<file path="src/rtl/mult_pkg.sv">
// Shared types and defaults for the sequential shift-add multiplier.
package mult_pkg;

  typedef enum logic [1:0] {
    IDLE,
    BUSY,
    DONE
  } state_t;

  localparam int WIDTH_DEF = 8;

endpackage

</file>
<file path="src/rtl/mult_addsub.sv">
// N-bit adder/subtractor used for the multiplier accumulator update.
module mult_addsub #(
  parameter int N = 9
) (
  input  logic [N-1:0] x,
  input  logic [N-1:0] y,
  input  logic         sub,
  output logic [N-1:0] s
);

  // two's-complement subtract: invert y and inject the carry
  assign s = x + (y ^ {N{sub}}) + {{(N-1){1'b0}}, sub};

endmodule

</file>
<file path="src/rtl/shift_add_multiplier.sv">
// Sequential shift-add multiplier, one multiplier bit per cycle.
// Define MULT_SIGNED_EN to add the sgn port and signed operands.
module shift_add_multiplier
  import mult_pkg::*;
#(
  parameter int WIDTH = WIDTH_DEF
) (
  input  logic               clk,
  input  logic               rst,
  input  logic               in_valid,
  output logic               in_ready,
  input  logic [WIDTH-1:0]   a,
  input  logic [WIDTH-1:0]   b,
`ifdef MULT_SIGNED_EN
  input  logic               sgn,
`endif
  output logic               out_valid,
  input  logic               out_ready,
  output logic [2*WIDTH-1:0] p,
  output logic               busy
);

  localparam int CW = $clog2(WIDTH + 1);

  state_t           state;
  state_t           state_nx;
  logic [CW-1:0]    cnt;
  logic [WIDTH-1:0] mcand;
  logic [WIDTH-1:0] mplr;
  logic [2*WIDTH:0] acc;
  logic [2*WIDTH:0] acc_nx;
  logic [WIDTH:0]   mext;
  logic [WIDTH:0]   addend;
  logic [WIDTH:0]   sum;
  logic             accept;
  logic             last;
  logic             sub;
  logic             sgn_q;
  logic             fill;

  assign accept = (state == IDLE) && in_valid;
  assign last   = (cnt == CW'(1));

`ifdef MULT_SIGNED_EN
  always_ff @(posedge clk) begin
    if (rst) begin
      sgn_q <= 1'b0;
    end else if (accept) begin
      sgn_q <= sgn;
    end
  end

  // signed mode weights the multiplier MSB negatively
  assign sub = sgn_q && last;
`else
  assign sgn_q = 1'b0;
  assign sub   = 1'b0;
`endif

  assign mext   = {sgn_q & mcand[WIDTH-1], mcand};
  assign addend = mplr[0] ? mext : '0;

  mult_addsub #(
    .N(WIDTH + 1)
  ) u_addsub (
    .x  (acc[2*WIDTH:WIDTH]),
    .y  (addend),
    .sub(sub),
    .s  (sum)
  );

  // unsigned carry lands in the shifted-in MSB; signed shifts arithmetically
  assign fill   = sgn_q & sum[WIDTH];
  assign acc_nx = {fill, sum, acc[WIDTH-1:1]};

  always_comb begin
    state_nx = state;
    unique case (state)
      IDLE:    if (in_valid) state_nx = BUSY;
      BUSY:    if (last) state_nx = DONE;
      DONE:    if (out_ready) state_nx = IDLE;
      default: state_nx = IDLE;
    endcase
  end

  always_ff @(posedge clk) begin
    if (rst) begin
      state <= IDLE;
      cnt   <= '0;
      acc   <= '0;
      mcand <= '0;
      mplr  <= '0;
    end else begin
      state <= state_nx;
      if (accept) begin
        mcand <= a;
        mplr  <= b;
        acc   <= '0;
        cnt   <= CW'(WIDTH);
      end else if (state == BUSY) begin
        acc   <= acc_nx;
        mplr  <= mplr >> 1;
        cnt   <= cnt - CW'(1);
      end
    end
  end

  assign in_ready  = (state == IDLE);
  assign out_valid = (state == DONE);
  assign busy      = (state != IDLE);
  assign p         = acc[2*WIDTH-1:0];

endmodule

</file>
<file path="config.mk">
export PLATFORM = ihp-sg13g2
export DESIGN_NAME = shift_add_multiplier
export DESIGN_NICKNAME = d
export VERILOG_FILES = /design/src/rtl/mult_pkg.sv /design/src/rtl/mult_addsub.sv /design/src/rtl/shift_add_multiplier.sv
export SDC_FILE = /design/constraint.sdc
export NUM_CORES = 1
export LEC_CHECK = 0
export ABC_AREA = 1
export BUFFER_PORTS_ARGS = -buffer_cell sg13g2_buf_2
export CAP_MARGIN = 20
export CORE_MARGIN = 20
export CORE_UTILIZATION = 59
export DETAILED_ROUTE_END_ITERATION = 16
export PLACE_DENSITY = 0.87
export SYNTH_ARGS = -nofsm -noshare
export SYNTH_HDL_FRONTEND = slang
export SYNTH_SLANG_ARGS = --single-unit
</file>
<file path="constraint.sdc">
create_clock -name clk -period 4.1 [get_ports clk]
set_clock_uncertainty 0.15 [all_clocks]
set_input_delay 0.615 -clock clk [delete_from_list [all_inputs] [get_ports clk]]
set_output_delay 0.615 -clock clk [all_outputs]
set_load 0.02 [all_outputs]
</file>
=== After elaboration in Yosys (flattened, before gate mapping) ===
Index checks and enable logic that the tools add are counted.

* $add $sub $neg: 2
* Equal/unequal tests: 6
* Multiplexer cells: 9
* Reduce and logical (&&, ||, !) cells: 6

{| class="wikitable"
|+ Operators with widths
! operator !! count
|-
| $mux W8 || 3
|-
| $add A8 B8 Y9 || 1
|-
| $mux W4 || 2
|-
| $mux W2 || 3
|-
| $pmux W2 S3 || 1
|-
| $eq A4 B1 Y1 const B || 1
|-
| $ne A2 B2 Y1 const B || 2
|-
| $reduce_bool A2 Y1 || 2
|-
| $sub A4 B1 Y4 const B || 1
|-
| $reduce_and A3 Y1 || 1
|-
| $eq A2 B1 Y1 const B || 1
|-
| $eq A2 B2 Y1 const B || 1
|-
| $logic_not A2 Y1 || 1
|-
| $ne A2 B1 Y1 const B || 1
|-
| $reduce_or A2 Y1 || 1
|-
| $logic_and A1 B1 Y1 || 1
|}

* Flip-flop bits (word level): 38
* Input port bits: 20
* Output and inout port bits: 19
* Word-level logic and storage cells: 29

=== Depth between registers and ports, before layout ===
Gate-level depths: netlist (run 1).

* Depth after elaboration: 3
* Gate-level depth with buffers: 16
* Mapped depth without buffers: 15

=== By module ===
Synthesis (run 1) repeated with hierarchy kept, for this count alone.

* Cells, all modules: 252
* Area total of the unflattened synthesis: 3858.9 µm²

{| class="wikitable"
|+ Modules (own cells, without submodules)
! module !! instances !! cells an instance !! area an instance (µm²) !! seq. area each (µm²)
|-
| shift_add_multiplier || 1 || 197 || 3203.9 || 1861.6
|-
| mult_addsub || 1 || 55 || 655.0 || 0.0
|}

=== Worst setup path after synthesis (run 1) ===
No wires, ideal clock.

* Path type: input to register
* From: in in_valid
* To: reg acc[14]
* Library setup time: 0.124 ns
* Arrival: 1.242 ns
* Data required time: 3.826 ns
* Path slack: 2.584 ns
* Stages: 6
* Buffers on the path: 1
* Cells stage by stage: nand2_1 -> inv_1 -> nor2_1 -> inv_1 -> buf_2 -> a21oi_1

* Word-level cells in the longest chain between the ends: 2

{| class="wikitable"
|+ Ends and longest elaborated chain
! what !! RTL line !! RTL
|-
| start: declaration || shift_add_multiplier.sv:10 || <nowiki>input logic in_valid,</nowiki>
|-
| $logic_and A1 B1 Y1 || shift_add_multiplier.sv:41 || <nowiki>assign accept = (state == IDLE) && in_valid;</nowiki>
|-
| $reduce_or A2 Y1 (no source line) || - ||
|-
| end signal: assignment || shift_add_multiplier.sv:101 || <nowiki>acc <= acc_nx;</nowiki>
|-
| end: declaration || shift_add_multiplier.sv:30 || <nowiki>logic [2*WIDTH:0] acc;</nowiki>
|}

Every way passes these cells.
A chain may end at the register's enable or synchronous reset.

=== Worst setup path after layout (run 1) ===
* From: reg mplr[0]
* To: reg acc[14]

* Word-level cells in the longest chain between the ends: 2

{| class="wikitable"
|+ Ends and longest elaborated chain
! what !! RTL line !! RTL
|-
| start: declaration || shift_add_multiplier.sv:29 || <nowiki>logic [WIDTH-1:0] mplr;</nowiki>
|-
| start signal: assignment || shift_add_multiplier.sv:102 || <nowiki>mplr <= mplr >> 1;</nowiki>
|-
| $mux W8 || shift_add_multiplier.sv:61 || <nowiki>assign addend = mplr[0] ? mext : '0;</nowiki>
|-
| $add A8 B8 Y9 || mult_addsub.sv:12 || <nowiki>assign s = x + (y ^ {N{sub}}) + {{(N-1){1'b0}}, sub};</nowiki>
|}

Every way passes these cells.

==> results by group, run 1 <==
CTS
  • CTS clk-pin slew, worst paths: 40 ps
  • CTS tree: done
  • CTS buffer count: 9
  • Hold buffers post-CTS: 0
  • Postcts setup bufs: 0
  • Worst skew pair latency: 220 ps
  • Clk root buf: buf_4
  • H-tree depth: 3
  • # clock sinks: 38
  • PostCTS Resize Cnt: 0
  • CTS Buffer Depth: 2

Final layout
  • Leading cell type in the layout, fill and taps excluded: a21oi_1
  • Most frequent cells in the layout: 40 x a21oi_1, 38 x dfrbpq_1, 38 x tiehi, 38 x buf_2, 26 x nor2_1
  • Final Core Density: 0.7718
  • Antenna cells: 0
  • FF/Latch Area: approximately 1900 sq um
  • Fill count: approximately 250
  • Layout Nets: between 300 and 400
  • Post-Layout Cell Count: 308
  • Footprint of the multi-input gates: roughly 1400 sq um
  • Area Overhead vs Synth: 21.95%
  • Share of cells above drive strength 1: 0.1851

STA
  • Final hold violation count: 0
  • Final worst-path setup slack: ~2400 ps
  • Setup TNS: 0 ps
  • Worst-margin pin slew: roughly 280 ps
  • Slew Limit Fails: 0
  • Fmax: 596.8 MHz
  • Final setup fails: 0
  • Slew margin rel.: 0.8897
  • Post-route minimum period: 1676 ps
  • Max-fanout violation count: 0
  • Tcrit/Tclk final: 0.4087
  • RSZ-0062 raised after global routing: no

Placement
  • Buffers on Ports: 38
  • Dpl hpwl: about 4700 microns
  • Worst slack, placed: around 2400 ps
  • Dpl cells: ~300
  • Final estimated routing congestion in global placement: 0.5096

Global routing
  • Total gr overflow: 0
  • First-pass GRT wire length: a little under 10000 microns
  • Vias in the first global route: ~1700
  • GRT Util Overall: 0.06452
  • Antenna violations before repair: 0
  • Pin count of the biggest net entering global routing: 9

Yosys
  • Syn_area_per_cell: between 15 and 20 sq um
  • Count of different cell masters after synthesis: 23
  • Mux cell area share after synthesis: 0
  • Post-synth top flop: dfrbpq_1
  • Flops & latches, synth: 38
  • Compound-gate portion of the synthesized area: 0.1842
  • Netlist Area Pre-Place: 3447 sq um
  • Largest family of logic cells by synthesized area: compound AO/OA/AOI/OAI gates
  • Syn Inst Count: between 200 and 250
  • Xor/xnor share of the synthesized area: 0.02947
  • Simple-Gate Fraction of Synth Area: 0.1800
  • Yosys warnings: 1
  • Sequential area share after synthesis: 0.5400

Routing
  • Pre-Repair DR Iteration Count: 4
  • Residual DRC: 0
  • Drt total wl: 5998 microns
  • Routed via count: 1592
  • DR WL/cell: 19.47 microns
  • Vias per Instance: between 5 and 6
  • Detailed Route Iter0 Violations: 89
  • ANT nets after route: 0

Setup path
  • Worst Setup EP: acc[14]
  • Startpoint Class: flip-flop
  • Crit path required time: between 4000 and 5000 ps
  • R2R setup slack: ~2400 ps
  • Reg2reg end: acc[14]
  • Worst reg2reg path depth: 16
  • CP endpoint kind: flip-flop
  • Crit. Startpoint: mplr[0]
  • Crit Path Max Fanout: 8
  • Arrival time worst endpoint: roughly 1600 ps
  • Kind of critical path: flip-flop to flip-flop
  • RR Startpoint: mplr[0]

Floorplanning
  • Num rows: 19
  • Io pins: 39
  • Die X: about 120 microns
  • Die extent in y: 116.4 microns
  • TAP cells: 0
  • Initial Util: 0.6329
  • Die ar.: between 10000 and 15000 sq um
  • Core Region: between 5000 and 6000 sq um

Flow run
  • Max-cap viol count: 0

Pwr
  • PD cells: ~190 nW/um^2
  • Total chip power: roughly 800 uW
  • Maximum VDD drop: 0.001622 V
  • Pleak: 99.57 nW

Min path
  • Hold WC Path Type: flip-flop to flip-flop
  • Worst hold stages: 2

Outcome
  • Status: finished, final reports clean
-- stage by stage --
stage	instance area, sq um	hold WS [ps]
after floorplan	3716	125.7
after CTS	4204	152.1
after global placement	4062	135.4
after detailed placement	4062	140.5
after global routing	4204	172.8
final	4204	151.8
-- cell usage after synthesis, types with 6 or more instances --
cell type,count,area (sq um)
dfrbpq_1,38,1862
nand2_1,14,101.6
nand3_1,10,90.72
nor2_1,26,188.7
nand2_2,8,87.09
inv_1,21,114.3
a21oi_1,40,362.9
buf_1,6,43.55
o21ai_1,18,163.3
xnor2_1,6,87.09
a221oi_1,6,87.09
nor2b_1,12,108.9
-- cells by family (layout without fill, tap and decap cells) --
kind of cell	count (synthesis)	after routing
xor+xnor	7	7
buf+inv	32	85
simple gates	74	74
compound gates	66	66
other cells	1	38
flops	38	38
-- state kept, by name, summed over array words and instances (netlist names) --
signal / count
cnt: 4
acc: 16
mcand: 8
mplr: 8
state: 2
-- area by class of cell --
cell class | instances | area share
clock inverter | 2 | 0.002590
timing repair buffer | 52 | 0.1062
inverter | 22 | 0.02892
tie | 38 | 0.06560
sequential | 38 | 0.4428
multi-input combinational | 147 | 0.3228
clock buffer | 9 | 0.03107
-- where the power goes --
part / switching (mW) / internal (mW) / total [mW]
combinational: 0.0592 / 0.0324 / 0.0916
sequential: 0.0122 / 0.535 / 0.548
clock: 0.0797 / 0.0818 / 0.162
-- worst min path at each step --
stage	startpoint	to	slack, ps
2_1_floorplan	mcand[7]	mcand[7]	130
3_3_place_gp	mcand[5]	mcand[5]	140
3_5_place_dp	mcand[5]	mcand[5]	140
4_1_cts	mcand[5]	mcand[5]	150
5_1_grt	mcand[5]	mcand[5]	170
6_report	mcand[5]	mcand[5]	150
-- worst max-delay path, stage by stage (launching register included) --
cell and delay (ps):
dfrbpq_1 200, buf_1 160, nand3_1 180, o21ai_1 170, nand2_1 90, nand2_2 50
nand2_2 50, nand2_2 50, nand2_2 50, nand2_2 50, nand2_2 50, nand2_2 50
nand2_2 50, nand2_1 60, nand2_1 50, nand3_1 40, a21oi_1 60
-- per-layer routing --
metal	routed length [microns]	part of all wire	vias up	global-route usage
Metal5	0	0	-	0
Metal2	3414	0.57	665	0.1749
Metal3	2423	0.40	26	0.09364
Metal4	160	0.027	0	0
Metal1	-	-	901	-
No activity file was read; power rests on OpenSTA's default activity.
==> run 2, diff against run 1 <==
- CORE_UTILIZATION: 59 -> 50
- PLACE_DENSITY: 0.87 -> 0.78
- clock period: 4.1 -> 1.4 ns (I/O delays scaled with it)
==> run 2 against run 1 <==
The flow now finishes with violations (setup timing). Critical endpoint unchanged. Via count grew 4.9%. Routed wire length grew 5.7%. Register-to-register slack got worse by 2400 ps. Global-route usage is 0.51 points lower. Final area up 6.0%. Sequential share of layout area shrank 2.4 points. Flip-flop and latch count unchanged. Worst hold slack got worse by 120 ps. Utilization fell by 9.2 points. Non-clock buffer count grew 24.
==> results by group, run 2 (synthesis results as in run 1) <==
Routing
  • Routed via count: 1670 (was 1592)
  • Detailed Route Iter0 Violations: 104 (was 89)
  • Drt total wl: 6340 microns (was 5998 microns)
  • Vias per Instance: 4.955 (was 5.169)
  • Residual DRC: 0 (unchanged)
  • DR WL/cell: 18.81 microns (was 19.47 microns)
  • ANT nets after route: 0 (unchanged)
  • Pre-Repair DR Iteration Count: 4 (unchanged)

Min path
  • Hold WC Path Type: primary input to flip-flop (was flip-flop to flip-flop)
  • Hold Startpoint: b[7] (was mcand[5])
  • Hold Path End: mplr[7] (was mcand[5])
  • Worst hold stages: 3 (was 2)

Setup path
  • Startpoint Class: flip-flop (unchanged)
  • Crit path required time: 1350 ps (was 4050 ps)
  • Crit Path Max Fanout: 7 (was 8)
  • Arrival time worst endpoint: 1370 ps (was 1620 ps)
  • Reg2reg end: acc[14] (unchanged)
  • CP most frequent cell: nand2_2 (unchanged)
  • Worst Path Buf+Inv: 0 (was 1)
  • R2R setup slack: -20 ps (was 2420 ps)
  • Crit-path max cell delay: 230 ps (was 200 ps)
  • RR Startpoint: mplr[0] (unchanged)
  • Crit-path leading delay family: simple AND/OR/NAND/NOR gates (unchanged)
  • CP Cell Sequence: nand3_1 -> o21ai_1 -> nand2_1 -> nand2_2 -> nand2_2 -> nand2_2 -> nand2_2 -> nand2_2 -> nand2_2 -> nand2_2 -> nand2_2 -> nand2_2 -> nand2_1 -> nand3_1 -> a21oi_1 (was buf_1 -> nand3_1 -> o21ai_1 -> nand2_1 -> nand2_2 -> nand2_2 -> nand2_2 -> nand2_2 -> nand2_2 -> nand2_2 -> nand2_2 -> nand2_2 -> nand2_1 -> nand2_1 -> nand3_1 -> a21oi_1)
  • Kind of critical path: flip-flop to flip-flop (unchanged)
  • CP max stage cell: dfrbpq_2 (was dfrbpq_1)
  • CP endpoint kind: flip-flop (unchanged)
  • Worst reg2reg path depth: 15 (was 16)

Pwr
  • Pleak: 152.4 nW (was 99.57 nW)
  • Seq pwr share: 0.662 (was 0.684)
  • Sw frac: 0.1949 (was 0.1887)
  • Total chip power: 2.427 mW (was 800.7 uW)
  • Cell Int Power: 1.953 mW (was 649.5 uW)
  • Clock power share: 0.223 (was 0.202)
  • Logic pwr share: 0.115 (was 0.114)
  • Maximum VDD drop: 0.005462 V (was 0.001622 V)
  • PD cells: 544.7 nW/um^2 (was 190.5 nW/um^2)
  • Sw Pwr: 473.0 uW (was 151.1 uW)

Floorplanning
  • Die extent in y: 123.0 microns (was 116.4 microns)
  • TAP cells: 0 (unchanged)
  • Num rows: 21 (was 19)
  • Core Region: 6554 sq um (was 5447 sq um)
  • Initial Util: 0.5260 (was 0.6329)
  • Io pins: 39 (unchanged)
  • Die ar.: 15140 sq um (was 13560 sq um)
  • Die X: 123.0 microns (was 116.4 microns)

Final layout
  • Top Registers: acc: 16 flops, mcand: 8 flops, mplr: 8 flops (unchanged)
  • Max reg flops: 16 (unchanged)
  • Post-route cell area: 4454 sq um (was 4204 sq um)
  • Layout Nets: 352 (was 328)
  • Share of cells above drive strength 1: 0.1869 (was 0.1851)
  • Area Overhead vs Synth: 29.21% (was 21.95%)
  • Fill count: 333 (was 246)
  • Largest Register: acc (unchanged)
  • Most frequent cells in the layout: 40 x buf_1, 39 x a21oi_1, 39 x buf_2 (was 40 x a21oi_1, 38 x dfrbpq_1, 38 x tiehi, 38 x buf_2, 26 x nor2_1)
  • Antenna cells: 0 (unchanged)
  • Leading cell type in the layout, fill and taps excluded: buf_1 (was a21oi_1)

STA
  • Slew Limit Fails: 0 (unchanged)
  • Slew margin rel.: 0.8857 (was 0.8897)
  • Fmax: 705.2 MHz (was 596.8 MHz)
  • Post-route minimum period: 1418 ps (was 1676 ps)
  • Final setup fails: 1 (was 0)
  • Final hold violation count: 0 (unchanged)
  • Max-fanout violation count: 0 (unchanged)
  • Tcrit/Tclk final: 1.013 (was 0.4087)
  • Final worst-path setup slack: -18.05 ps (was 2424 ps)
  • Worst-margin pin slew: 286.5 ps (was 276.5 ps)
  • RSZ-0062 raised after global routing: yes (was no)

Global routing
  • Total gr overflow: 0 (unchanged)
  • First-pass GRT wire length: 10190 microns (was 9835 microns)
  • Pin count of the biggest net entering global routing: 9 (unchanged)
  • Vias in the first global route: 1726 (was 1655)
  • Antenna violations before repair: 0 (unchanged)
  • GRT Util Overall: 0.05946 (was 0.06452)

CTS
  • H-tree depth: 3 (unchanged)
  • Clk root buf: buf_4 (unchanged)
  • Worst skew pair latency: 220 ps (about the same)
  • CTS Buffer Depth: 2 (unchanged)
  • CTS clk-pin slew, worst paths: 50 ps (was 40 ps)
  • CTS buffer count: 9 (unchanged)
  • CTS tree: done (unchanged)
  • # clock sinks: 38 (unchanged)

Placement
  • Buffers on Ports: 38 (unchanged)
  • Dpl hpwl: 4724 microns (was 4707 microns)
  • Final estimated routing congestion in global placement: 0.5030 (was 0.5096)
  • Worst slack, placed: -40.73 ps (was 2439 ps)
  • Dpl cell area: 4131 sq um (was 4062 sq um)

Outcome
  • Failing checks: setup timing
  • Status: complete, but fails checks (was finished, final reports clean)

Flow run
  • Max-cap viol count: 0 (unchanged)
## run 2: area by class of cell
type	instances	area [sq um]	area share
multi-input combinational	147	1366	0.3067
timing repair buffer	76	647.7	0.1454
clock inverter	2	10.89	0.002444
clock buffer	14	166.9	0.03747
inverter	22	121.6	0.02729
sequential	38	1865	0.4187
tie	38	275.8	0.06191
## run 2: power groups by stage
stage          Sequential, mW  Clock [mW]  Combinational (mW)
2_1_floorplan            1.62           0               0.177
3_3_place_gp             1.62           0               0.266
3_5_place_dp             1.62           0               0.272
4_1_cts                  1.61       0.552               0.280
5_1_grt                  1.61       0.591               0.316
6_report                 1.61       0.540               0.279
## run 2: through the flow
| step | instances | setup TNS [ps] | util | hold WS, ps |
|---|---|---|---|---|
| final | 337 | -18.05 | 0.6797 | 32.11 |
| after global routing | 337 | -327.5 | 0.6797 | 12.77 |
| after CTS | 336 | 0 | 0.6783 | 25.44 |
| after detailed placement | 306 | -42.62 | 0.6304 | 143.4 |
| after global placement | 306 | 0 | 0.6304 | 139.4 |
| after floorplan | 255 | -2.317 | - | 118.7 |
## run 2: worst register-to-register path, delay by kind of cell (launching register included)
family          cells  stage delay, ps
simple gates       13             730
flops               1             230
compound gates      2             200
## run 2: what timing repair did
item                                   CTS  global route
resized for setup                        4             1
hold buffers                             1             0
setup endpoints to repair                2             5
endpoints found under the hold margin    3             0
pin swaps                                4             3
setup buffers                           13             3
## run 2: worst max-delay path by stage
| stage | from | end | slack (ps) | cells past startpoint |
|---|---|---|---|---|
| floorplan | mplr[0] | acc[14] | -2 | 16 |
| global placement | mplr[0] | acc[14] | 30 | 14 |
| detailed placement | mplr[0] | acc[14] | -40 | 14 |
| CTS | mplr[0] | acc[14] | 3 | 14 |
| global route | mplr[0] | acc[14] | -120 | 14 |
| finish | mplr[0] | acc[14] | -20 | 15 |
## run 2: routing by layer
metal,global-route usage,wire [microns],share of wire,up-vias
Metal2,0.1624,3641,0.57,690
Metal5,0,0,0,-
Metal3,0.08514,2603,0.41,29
Metal4,0.0003075,95,0.015,0
Metal1,-,-,-,951
==> run 3, diff against run 2 <==
- ABC_AREA: 1 -> not set
- CORE_UTILIZATION: 50 -> 51
==> run 3 against run 2 <==
The run now ends clean. Count of clock-buffer cells in the layout stayed put. First-iteration DRC count is 34% lower. Register-to-register slack better by 50 ps. Fmax is 4.0% higher. Sequential power hardly changed. Global-route usage is 0.42 points higher. Setup slack better by 55 ps. Highest routed layer unchanged. Cell count is 12% higher. Synthesized cell count is 22% higher. Flip-flop and latch count stayed put. Utilization is 0.29 points lower. Clock power is 2% lower.
==> results by group, run 3 <==
Setup path
  • CP max stage cell: dfrbpq_2 (unchanged)
  • Startpoint Class: flip-flop (unchanged)
  • CP most frequent cell: a21oi_2 (was nand2_2)
  • CP endpoint kind: flip-flop (unchanged)
  • Kind of critical path: flip-flop to flip-flop (unchanged)
  • Worst Path Buf+Inv: 1 (was 0)
  • Arrival time worst endpoint: 1300 ps (was 1370 ps)
  • Crit-path max cell delay: 210 ps (was 230 ps)
  • Crit-path leading delay family: compound AO/OA/AOI/OAI gates (was simple AND/OR/NAND/NOR gates)
  • Crit Path Max Fanout: 5 (was 7)
  • CP Cell Sequence: nand2_2 -> o21ai_1 -> a221oi_1 -> buf_2 -> a21oi_2 -> and2_1 -> a21oi_2 -> nor3_1 (was nand3_1 -> o21ai_1 -> nand2_1 -> nand2_2 -> nand2_2 -> nand2_2 -> nand2_2 -> nand2_2 -> nand2_2 -> nand2_2 -> nand2_2 -> nand2_2 -> nand2_1 -> nand3_1 -> a21oi_1)
  • Crit path required time: 1340 ps (was 1350 ps)

Outcome
  • Status: finished, final reports clean (was complete, but fails checks)

Pwr
  • Pleak: 164.0 nW (was 152.4 nW)
  • Maximum VDD drop: 0.005332 V (was 0.005462 V)
  • Sw Pwr: 484.7 uW (was 473.0 uW)
  • Sw frac: 0.1979 (was 0.1949)
  • Logic pwr share: 0.132 (was 0.115)
  • Total chip power: 2.450 mW (was 2.427 mW)
  • Clock power share: 0.217 (was 0.223)
  • Seq pwr share: 0.651 (was 0.662)
  • PD cells: 498.3 nW/um^2 (was 544.7 nW/um^2)
  • Cell Int Power: 1.965 mW (was 1.953 mW)

Yosys
  • Syn Inst Count: 267 (was 218)
  • Sequential area share after synthesis: 0.4757 (was 0.5400)
  • Count of different cell masters after synthesis: 27 (was 23)
  • Synth cell count leaders: 57 x nand2_1, 44 x a21oi_1, 38 x dfrbpq_1 (was 40 x a21oi_1, 38 x dfrbpq_1, 26 x nor2_1)
  • Yosys warnings: 1 (unchanged)
  • Flops & latches, synth: 38 (unchanged)
  • Post-synth top flop: dfrbpq_1 (unchanged)
  • Cell with the most instances after synthesis: nand2_1 (was a21oi_1)
  • Syn_area_per_cell: 14.66 sq um (was 15.81 sq um)
  • Share of the synthesized area in the top cell type: 0.4757 (was 0.5400)
  • Netlist Area Pre-Place: 3914 sq um (was 3447 sq um)
  • Cell taking the most area after synthesis: dfrbpq_1 (unchanged)
  • Most area-consuming cells after synthesis: dfrbpq_1 48%, nand2_1 11%, a21oi_1 10%, nor2_1 4.5%, xnor2_1 3.3% (was dfrbpq_1 54%, a21oi_1 11%, nor2_1 5.5%, o21ai_1 4.7%, inv_1 3.3%)

STA
  • Fmax: 733.5 MHz (was 705.2 MHz)
  • RSZ-0062 raised after global routing: yes (unchanged)
  • Post-route minimum period: 1363 ps (was 1418 ps)
  • Tcrit/Tclk final: 0.9738 (was 1.013)
  • Slew Limit Fails: 0 (unchanged)
  • Setup TNS: 0 ps (was -18.05 ps)
  • Final setup fails: 0 (was 1)
  • Worst-margin pin slew: 288.6 ps (was 286.5 ps)
  • Slew margin rel.: 0.8849 (was 0.8857)
  • Max-fanout violation count: 0 (unchanged)
  • Final hold violation count: 0 (unchanged)
  • Hold slack final: 12.39 ps (was 32.11 ps)

Routing
  • Vias per Instance: 5.288 (was 4.955)
  • DR WL/cell: 19.07 microns (was 18.81 microns)
  • Residual DRC: 0 (unchanged)
  • Detailed Route Iter0 Violations: 69 (was 104)
  • Routed via count: 2004 (was 1670)
  • Drt total wl: 7227 microns (was 6340 microns)
  • ANT nets after route: 0 (unchanged)
  • Pre-Repair DR Iteration Count: 4 (unchanged)

Final layout
  • FF/Latch Area: 1871 sq um (was 1865 sq um)
  • Most frequent cells in the layout: 56 x nand2_1, 41 x buf_2, 40 x a21oi_1 (was 40 x buf_1, 39 x a21oi_1, 39 x buf_2)
  • Top Registers: acc: 16 flops, mcand: 8 flops, mplr: 8 flops (unchanged)
  • Leading cell type in the layout, fill and taps excluded: nand2_1 (was buf_1)
  • Antenna cells: 0 (unchanged)
  • Share of cells above drive strength 1: 0.1741 (was 0.1869)
  • Largest Register: acc (unchanged)
  • Footprint of the multi-input gates: 1901 sq um (was 1366 sq um)
  • Max reg flops: 16 (unchanged)
  • Post-route cell area: 4917 sq um (was 4454 sq um)
  • Layout Nets: 394 (was 352)
  • Area Overhead vs Synth: 25.64% (was 29.21%)
  • Fill count: 397 (was 333)

Global routing
  • Antenna violations before repair: 0 (unchanged)
  • Vias in the first global route: 1999 (was 1726)
  • Total gr overflow: 0 (unchanged)
  • GRT Util Overall: 0.06363 (was 0.05946)
  • First-pass GRT wire length: 11550 microns (was 10190 microns)
  • Pin count of the biggest net entering global routing: 9 (unchanged)

CTS
  • CTS tree: done (unchanged)
  • CTS buffer count: 9 (unchanged)
  • CTS Buffer Depth: 2 (unchanged)
  • CTS clk-pin slew, worst paths: 40 ps (was 50 ps)
  • # clock sinks: 38 (unchanged)
  • Clk root buf: buf_4 (unchanged)
  • H-tree depth: 3 (unchanged)
  • Worst skew pair latency: 230 ps (was 220 ps)

Floorplanning
  • Num rows: 22 (was 21)
  • Die extent in y: 127.6 microns (was 123.0 microns)
  • Die X: 127.6 microns (was 123.0 microns)
  • TAP cells: 0 (unchanged)
  • Io pins: 39 (unchanged)
  • Initial Util: 0.5387 (was 0.5260)
  • Core Region: 7265 sq um (was 6554 sq um)
  • Die ar.: 16280 sq um (was 15140 sq um)

Placement
  • Dpl hpwl: 5611 microns (was 4724 microns)
  • Final estimated routing congestion in global placement: 0.4937 (was 0.5030)
  • Buffers on Ports: 38 (unchanged)
  • Dpl cell area: 4605 sq um (was 4131 sq um)

Min path
  • Hold WC Path Type: primary input to flip-flop (unchanged)

Flow run
  • Max-cap viol count: 0 (unchanged)
-- run 3: cell count changes after synthesis, sizes merged, moves of 6 or more --
cell and delta:
inv -14, nor2b -6, a22oi +8, nand3 -6, nand2 +35, nor3 +10
-- run 3: logic make-up after synthesis --
family,after synthesis,share of synthesized area
AO/OA/AOI/OAI,69,0.1668
XOR/XNOR,11,0.04080
buffers and inverters,23,0.04868
flip-flops,38,0.4757
multiplexers,4,0.01947
other,1,0.001855
AND/OR/NAND/NOR,121,0.2467
-- run 3: repair_timing --
action / 4_1_cts / 5_1_grt
pin swaps: 1 / 7
endpoints found under the hold margin: 2 / 2
setup endpoints to repair: 2 / 5
gates resized for setup: 0 / 7
hold buffers: 2 / 2
setup buffers: 0 / 4
-- run 3: cell type report --
type / instances / share of cell area
Clock inverter: 2 / 0.002214
Timing Repair Buffer: 74 / 0.1317
Inverter: 8 / 0.008856
Sequential cell: 38 / 0.3804
Multi-Input combinational cell: 205 / 0.3867
Tie cell: 38 / 0.05609
Clock buffer: 14 / 0.03395
-- run 3: path summary, 6_finish.rpt --
check,depth (start not counted),slack [ps],to,startpoint
worst min-delay path,3,10,mcand[5],a[5]
worst max register to register,8,40,acc[14],acc[8]
worst min register to register,2,150,acc[0],acc[0]
worst max-delay path,8,40,acc[14],acc[8]
-- run 3: worst min-delay path, stage by stage --
cell and delay [ps]:
buf_2 60, nand2_1 30, a21oi_1 50
-- run 3: power groups by stage --
stage                     Sequential, mW  Combinational, mW  Clock, mW
after floorplan                     1.61              0.212          0
after global placement              1.61              0.305          0
after detailed placement            1.61              0.310          0
after CTS                           1.59              0.314      0.546
after global routing                1.60              0.361      0.600
final                               1.60              0.323      0.531
-- run 3: routing by layer --
metal | vias to the layer above | part of all wire | global-route usage | wire length [microns]
Metal1 | 1111 | - | - | -
Metal2 | 860 | 0.59 | 0.1719 | 4250
Metal3 | 33 | 0.39 | 0.09263 | 2784
Metal4 | 0 | 0.027 | 0 | 192
Metal5 | - | 0 | 0 | 0
-- run 3: metrics by stage --
| stage | util | instances | setup WS [ps] |
|---|---|---|---|
| 6_report | 0.6768 | 379 | 36.73 |
| 3_5_place_dp | 0.6339 | 355 | 14.17 |
| 2_1_floorplan | - | 304 | -13.63 |
| 5_1_grt | 0.6768 | 379 | -54.22 |
| 4_1_cts | 0.6628 | 373 | 2.159 |
| 3_3_place_gp | 0.6339 | 355 | 69.34 |
